===== src/rtl/calc_sequencer.sv =====
// calc_sequencer: Moore FSM driving the 4-bit calculator's X/Y/Z register controls and ALU opcode.
// Optional feature macro CALC_SEQ_CHAIN_EN adds a WB state that copies Z back into X after ADD/SUB.
module calc_sequencer #(
  parameter int CW  = 4,
  parameter int SHW = 2
) (
  input  logic           clk,
  input  logic           rst,
  input  logic           cmd_valid,
  output logic           cmd_ready,
  input  logic [1:0]     cmd,
  input  logic [1:0]     op,
  input  logic [SHW-1:0] shamt,
  output logic [CW-1:0]  Tx,
  output logic [CW-1:0]  Ty,
  output logic [CW-1:0]  Tz,
  output logic [1:0]     alu_op,
  output logic           x_sel,
  output logic           busy,
  output logic           done
);

  typedef enum logic [3:0] {
    INIT, IDLE, LDX, LDY, CLR, ALU, STORE, SHIFT, WB, DONE
  } state_t;

  localparam logic [2:0] C_HOLD   = 3'b000;
  localparam logic [2:0] C_LOAD   = 3'b001;
  localparam logic [2:0] C_SHIFTR = 3'b010;
  localparam logic [2:0] C_SHIFTL = 3'b011;
  localparam logic [2:0] C_CLEAR  = 3'b100;

  localparam logic [1:0] CMD_LDX  = 2'b00;
  localparam logic [1:0] CMD_LDY  = 2'b01;
  localparam logic [1:0] CMD_EXEC = 2'b10;

  state_t         state, state_nxt;
  logic [SHW-1:0] cnt, cnt_nxt;
  logic [1:0]     op_q;
  logic [2:0]     tx_c, ty_c, tz_c;

  // The shift counter doubles as the latched shamt: it is loaded at acceptance.
  always_ff @(posedge clk or posedge rst) begin
    if (rst) begin
      state <= INIT;
      cnt   <= '0;
      op_q  <= '0;
    end else begin
      state <= state_nxt;
      cnt   <= cnt_nxt;
      if (state == IDLE && cmd_valid) op_q <= op;
    end
  end

  always_comb begin
    state_nxt = state;
    cnt_nxt   = cnt;
    tx_c      = C_HOLD;
    ty_c      = C_HOLD;
    tz_c      = C_HOLD;
    alu_op    = 2'b00;
    x_sel     = 1'b0;
    cmd_ready = 1'b0;
    busy      = 1'b1;
    done      = 1'b0;
    case (state)
      INIT: begin
        tx_c      = C_CLEAR;
        ty_c      = C_CLEAR;
        tz_c      = C_CLEAR;
        state_nxt = IDLE;
      end
      IDLE: begin
        cmd_ready = 1'b1;
        busy      = 1'b0;
        if (cmd_valid) begin
          cnt_nxt = shamt;
          case (cmd)
            CMD_LDX:  state_nxt = LDX;
            CMD_LDY:  state_nxt = LDY;
            CMD_EXEC: begin
              if (!op[1])             state_nxt = ALU;
              else if (shamt == '0)   state_nxt = DONE;
              else                    state_nxt = SHIFT;
            end
            default:  state_nxt = CLR;
          endcase
        end
      end
      LDX: begin
        tx_c      = C_LOAD;
        state_nxt = DONE;
      end
      LDY: begin
        ty_c      = C_LOAD;
        state_nxt = DONE;
      end
      CLR: begin
        tx_c      = C_CLEAR;
        ty_c      = C_CLEAR;
        tz_c      = C_CLEAR;
        state_nxt = DONE;
      end
      // ALU gives the combinational result one cycle to settle before Z loads it.
      ALU: begin
        alu_op    = op_q;
        state_nxt = STORE;
      end
      STORE: begin
        alu_op = op_q;
        tz_c   = C_LOAD;
`ifdef CALC_SEQ_CHAIN_EN
        state_nxt = WB;
`else
        state_nxt = DONE;
`endif
      end
      SHIFT: begin
        tx_c    = op_q[0] ? C_SHIFTR : C_SHIFTL;
        cnt_nxt = cnt - 1'b1;
        if (cnt == SHW'(1)) state_nxt = DONE;
      end
`ifdef CALC_SEQ_CHAIN_EN
      WB: begin
        tx_c      = C_LOAD;
        x_sel     = 1'b1;
        state_nxt = DONE;
      end
`endif
      DONE: begin
        done      = 1'b1;
        busy      = 1'b0;
        state_nxt = IDLE;
      end
      default: state_nxt = IDLE;
    endcase
  end

  assign Tx = CW'(tx_c);
  assign Ty = CW'(ty_c);
  assign Tz = CW'(tz_c);

endmodule


===== config.mk =====
export PLATFORM = ihp-sg13g2
export DESIGN_NAME = calc_sequencer
export DESIGN_NICKNAME = d
export VERILOG_FILES = /design/src/rtl/calc_sequencer.sv
export SDC_FILE = /design/constraint.sdc
export NUM_CORES = 1
export LEC_CHECK = 0
export BUFFER_PORTS_ARGS = -buffer_cell sg13g2_buf_2
export CORE_AREA = 18 18 81 84
export CTS_BUF_LIST = sg13g2_buf_8
export DETAILED_ROUTE_END_ITERATION = 16
export DIE_AREA = 0 0 99 102
export PLACE_DENSITY = 0.51
export SLEW_MARGIN = 10
export SYNTH_ARGS = -nofsm -noshare
export SYNTH_HDL_FRONTEND = slang
export SYNTH_SLANG_ARGS = --single-unit

===== constraint.sdc =====
create_clock -name clk -period 1.2 [get_ports clk]
set_clock_uncertainty 0.1 [all_clocks]
set_input_delay 0.12 -clock clk [delete_from_list [all_inputs] [get_ports clk]]
set_output_delay 0.12 -clock clk [all_outputs]
set_load 0.01 [all_outputs]

==> results.txt <==
----------------------------------------------------
[Run status]
  Run status ... complete, no violations

[Drt]
  Wire length after detailed routing ... 2170 um
  Drt first-iter violations ... 33
  Final routed DRC violation total ... 0
  Total iterations of the first detailed-routing run ... 4
  Average wire per cell in the routed design ... 22.2 um
  Via-to-Cell Ratio ... 5.26
  Routed Metal2 length ... 1250 um
  DR vias ... 515
  Metal3 Routed Length ... 910 um
  Number of nets with antenna violations after routing ... 0
  Routed wire length on Metal4 ... 10 um

[Layout]
  Combined area of the multi-input logic cells ... 515 um2
  Antenna diode instance count ... 0
  Fillers ... 292
  Area taken by flip-flops and latches ... 392 um2
  Final design utilization ... 31.4%
  Final net count ... 109
  Layout cell share with drive strength beyond 1 ... 28.6%
  Synth-to-layout area growth ... 22.2%

[Power and ir drop]
  Cell Pwr Density ... 1070 nW/um2
  Leakage power figure ... 175 nW
  Sequential share of power ... 44.5%
  Share of power burned in combinational logic ... 36.7%
  P_sw ... 0.000394 W
  Portion of total power attributed to the clock network ... 18.8%
  Total power draw ... 0.00134 W
  Max IR drop VDD ... 4.74 mV
  Sw Ratio ... 29.3%
  Power Internal ... 0.000950 W

[Synth]
  Synthesized-area fraction occupied by xor and xnor cells ... 1.41%
  Area fraction in compound gates after synthesis ... 8.29%
  Number of warnings reported in the yosys synthesis log ... 1
  Count of different cell masters after synthesis ... 24
  Post-Synthesis Cells ... 76
  Main combinational cell family by area after synthesis ... simple AND/OR/NAND/NOR gates
  Post-synthesis simple-gate area fraction ... 36.9%
  Multiplexer area fraction after synthesis ... 3.53%
  Seq/Total Area, Yosys ... 38.1%
  Average cell area after synthesis ... 13.5 um2
  Post-synthesis instance area ... 1030 um2
  Flop and latch count out of synthesis ... 8

[Clock network]
  Largest buffer count on any clock path ... 2
  Number of hold buffers added after CTS ... 0
  CTS buffer count ... 3
  Clock input transition at the sequential cells of the worst setup and hold paths ... 0.02 ns
  Cell at the root of the clock tree ... sg13g2_buf_8
  Clock latency reported for the late side of the worst-skew pair ... 0.12 ns
  Setup Buffers After CTS ... 0
  Number of levels in the clock H-tree ... 1
  Sink Count ... 8
  Gates resized, CTS repair ... 0
  Clock tree from TritonCTS ... done

[Worst setup path]
  Worst path required time ... 0.98 ns
  Startpoint type of the worst setup path ... flip-flop
  Critical path endpoint category ... output port
  Number of cells on the worst reg-to-reg path ... 5
  Classification of the worst setup path ... reg2out
  Largest fanout of any net on the critical path ... 6
  Arrival time of data at the critical path endpoint ... 0.87 ns

[Floorplanning]
  Number of tap instances ... 0
  Rows ... 17
  Area inside the core boundary ... 4010 um2
  Y dimension of the die ... 102 um
  Die Wd ... 99 um
  Number of primary I/O pins ... 27
  Starting density of the core ... 25.7%
  Die area ... 10,100 um2

[GRT]
  Wire length of the first global-routing pass ... 3690 um
  Antenna violations before repair ... 0
  Maximum number of pins on one net before global-route repair ... 9
  Global route total overflow ... 0
  Overall global routing resource usage ... 3.33%
  Via count of the first global-routing pass ... 604

[Place]
  Final weighted congestion in routability-driven placement ... 0.456
  Worst slack at placement ... 0.125 ns
  Count of input and output buffers ... 20
  DP HPWL ... 1880 um

[Timing]
  Final worst slack ... 0.114 ns
  Max-fanout violation count ... 0
  Final TNS setup ... 0 ns
  Minimum clock period after layout ... 1.09 ns
  Period Utilization, post-route ... 90.5%
  Max Slew Vio Count ... 0
  Slew @ Worst Pin ... 0.217 ns
  Peak Freq ... 921 MHz
  Max transition margin ... 91.3%
  Unrepaired setup endpoints after global routing ... no
  Hold Violations, Final ... 0
  Worst hold slack after final layout ... 0.0943 ns
  Final count of negative-setup-slack endpoints ... 0

[Job]
  Max-cap violation count ... 0

[Worst hold path]
  Type of the tightest min-delay check ... in2reg
  Number of instances on the worst hold path ... 2

----------------------------------------------------
-- cell usage after synthesis --
| cell | number | area (um2) |
|---|---|---|
| sg13g2_dfrbpq_1 | 8 | 392 |
| sg13g2_mux2_1 | 2 | 36.3 |
| sg13g2_or2_2 | 2 | 21.8 |
| sg13g2_buf_1 | 8 | 58.1 |
| sg13g2_buf_8 | 1 | 23.6 |
| sg13g2_nand2b_1 | 5 | 45.4 |
| sg13g2_xnor2_1 | 1 | 14.5 |
| sg13g2_or3_2 | 1 | 14.5 |
| sg13g2_nand4_1 | 3 | 32.7 |
| sg13g2_and2_1 | 2 | 18.1 |
| sg13g2_nor3_1 | 3 | 27.2 |
| sg13g2_tielo | 1 | 7.26 |
| sg13g2_nor2b_1 | 4 | 36.3 |
| sg13g2_inv_4 | 1 | 10.9 |
| sg13g2_nand3_1 | 6 | 54.4 |
| sg13g2_nand2_1 | 3 | 21.8 |
| sg13g2_a21oi_1 | 5 | 45.4 |
| sg13g2_o21ai_1 | 3 | 27.2 |
| sg13g2_or4_1 | 1 | 14.5 |
| sg13g2_inv_1 | 4 | 21.8 |
| sg13g2_nor2_1 | 9 | 65.3 |
| sg13g2_nand2b_2 | 1 | 14.5 |
| sg13g2_a21o_1 | 1 | 12.7 |
| sg13g2_nand3b_1 | 1 | 12.7 |
-- stage by stage --
| stage | instances | cell area, um2 |
|---|---|---|
| CTS | 98 | 1260 |
| global placement | 95 | 1190 |
| floorplan | 81 | 1070 |
| detailed placement | 95 | 1190 |
| finish | 98 | 1260 |
| global route | 98 | 1260 |
-- sequential cells by signal, summed over array words and instances (netlist names) --
register,cells
op_q,2
cnt,2
state,4
-- power by group through the flow --
stage	clock network (W)	logic [W]	registers, W
floorplan	0	0.000345	0.000585
global placement	0	0.000500	0.000600
detailed placement	0	0.000498	0.000602
CTS	0.000258	0.000501	0.000599
global route	0.000271	0.000570	0.000614
finish	0.000253	0.000494	0.000598
-- cell families after synthesis --
group,Yosys count
other cells,1
mux,2
buf+inv,14
simple gates,41
flops,8
xor+xnor,1
compound gates,9
-- per-layer routing --
layer	track usage, %	share of wire [%]	up-vias
Metal5	0	0	-
Metal4	0	0.46	0
Metal3	5.20	42	2
Metal2	8.42	58	222
Metal1	-	-	291
-- area by class of cell --
class / count / share of cell area (%)
Timing Repair Buffer: 23 / 16.2
Inverter: 5 / 2.60
Sequential cell: 8 / 31.2
Clock buffer: 3 / 5.63
Multi-Input combinational cell: 53 / 41.0
Tie cell: 6 / 3.46
-- worst max-delay path, stage by stage, from the launching register on --
cell and delay [ns]:
sg13g2_dfrbpq_1 0.21, sg13g2_buf_1 0.10, sg13g2_inv_1 0.05, sg13g2_nand2_1 0.07, sg13g2_a21oi_1 0.13, sg13g2_and2_1 0.11, sg13g2_buf_2 0.08
-- path summary, 6_finish.rpt --
| kind | from | endpoint | slack, ns |
|---|---|---|---|
| max | state[0] | alu_op[1] | 0.11 |
| min | op[0] | op_q[0] | 0.09 |
| max reg2reg | state[3] | state[0] | 0.12 |
| min reg2reg | op_q[1] | op_q[1] | 0.21 |
| max in group asynchronous | rst | op_q[0] | 0.70 |
| min in group asynchronous | rst | cnt[1] | 0.28 |
-- cells in the final DEF, fill, tap and decap left out, drive strengths merged --
cell,Yosys,layout
or4,1,1
mux2,2,2
and2,2,2
a21o,1,1
nand2,3,3
inv,5,5
nor2b,4,4
nand3b,1,1
buf,9,26
o21ai,3,3
nand2b,6,6
or2,2,2
or3,1,1
a21oi,5,5
nor3,3,3
xnor2,1,1
nand4,3,3
nor2,9,9
dfrbpq,8,8
tielo,1,6
nand3,6,6
Power figures use the tool's default switching activity.
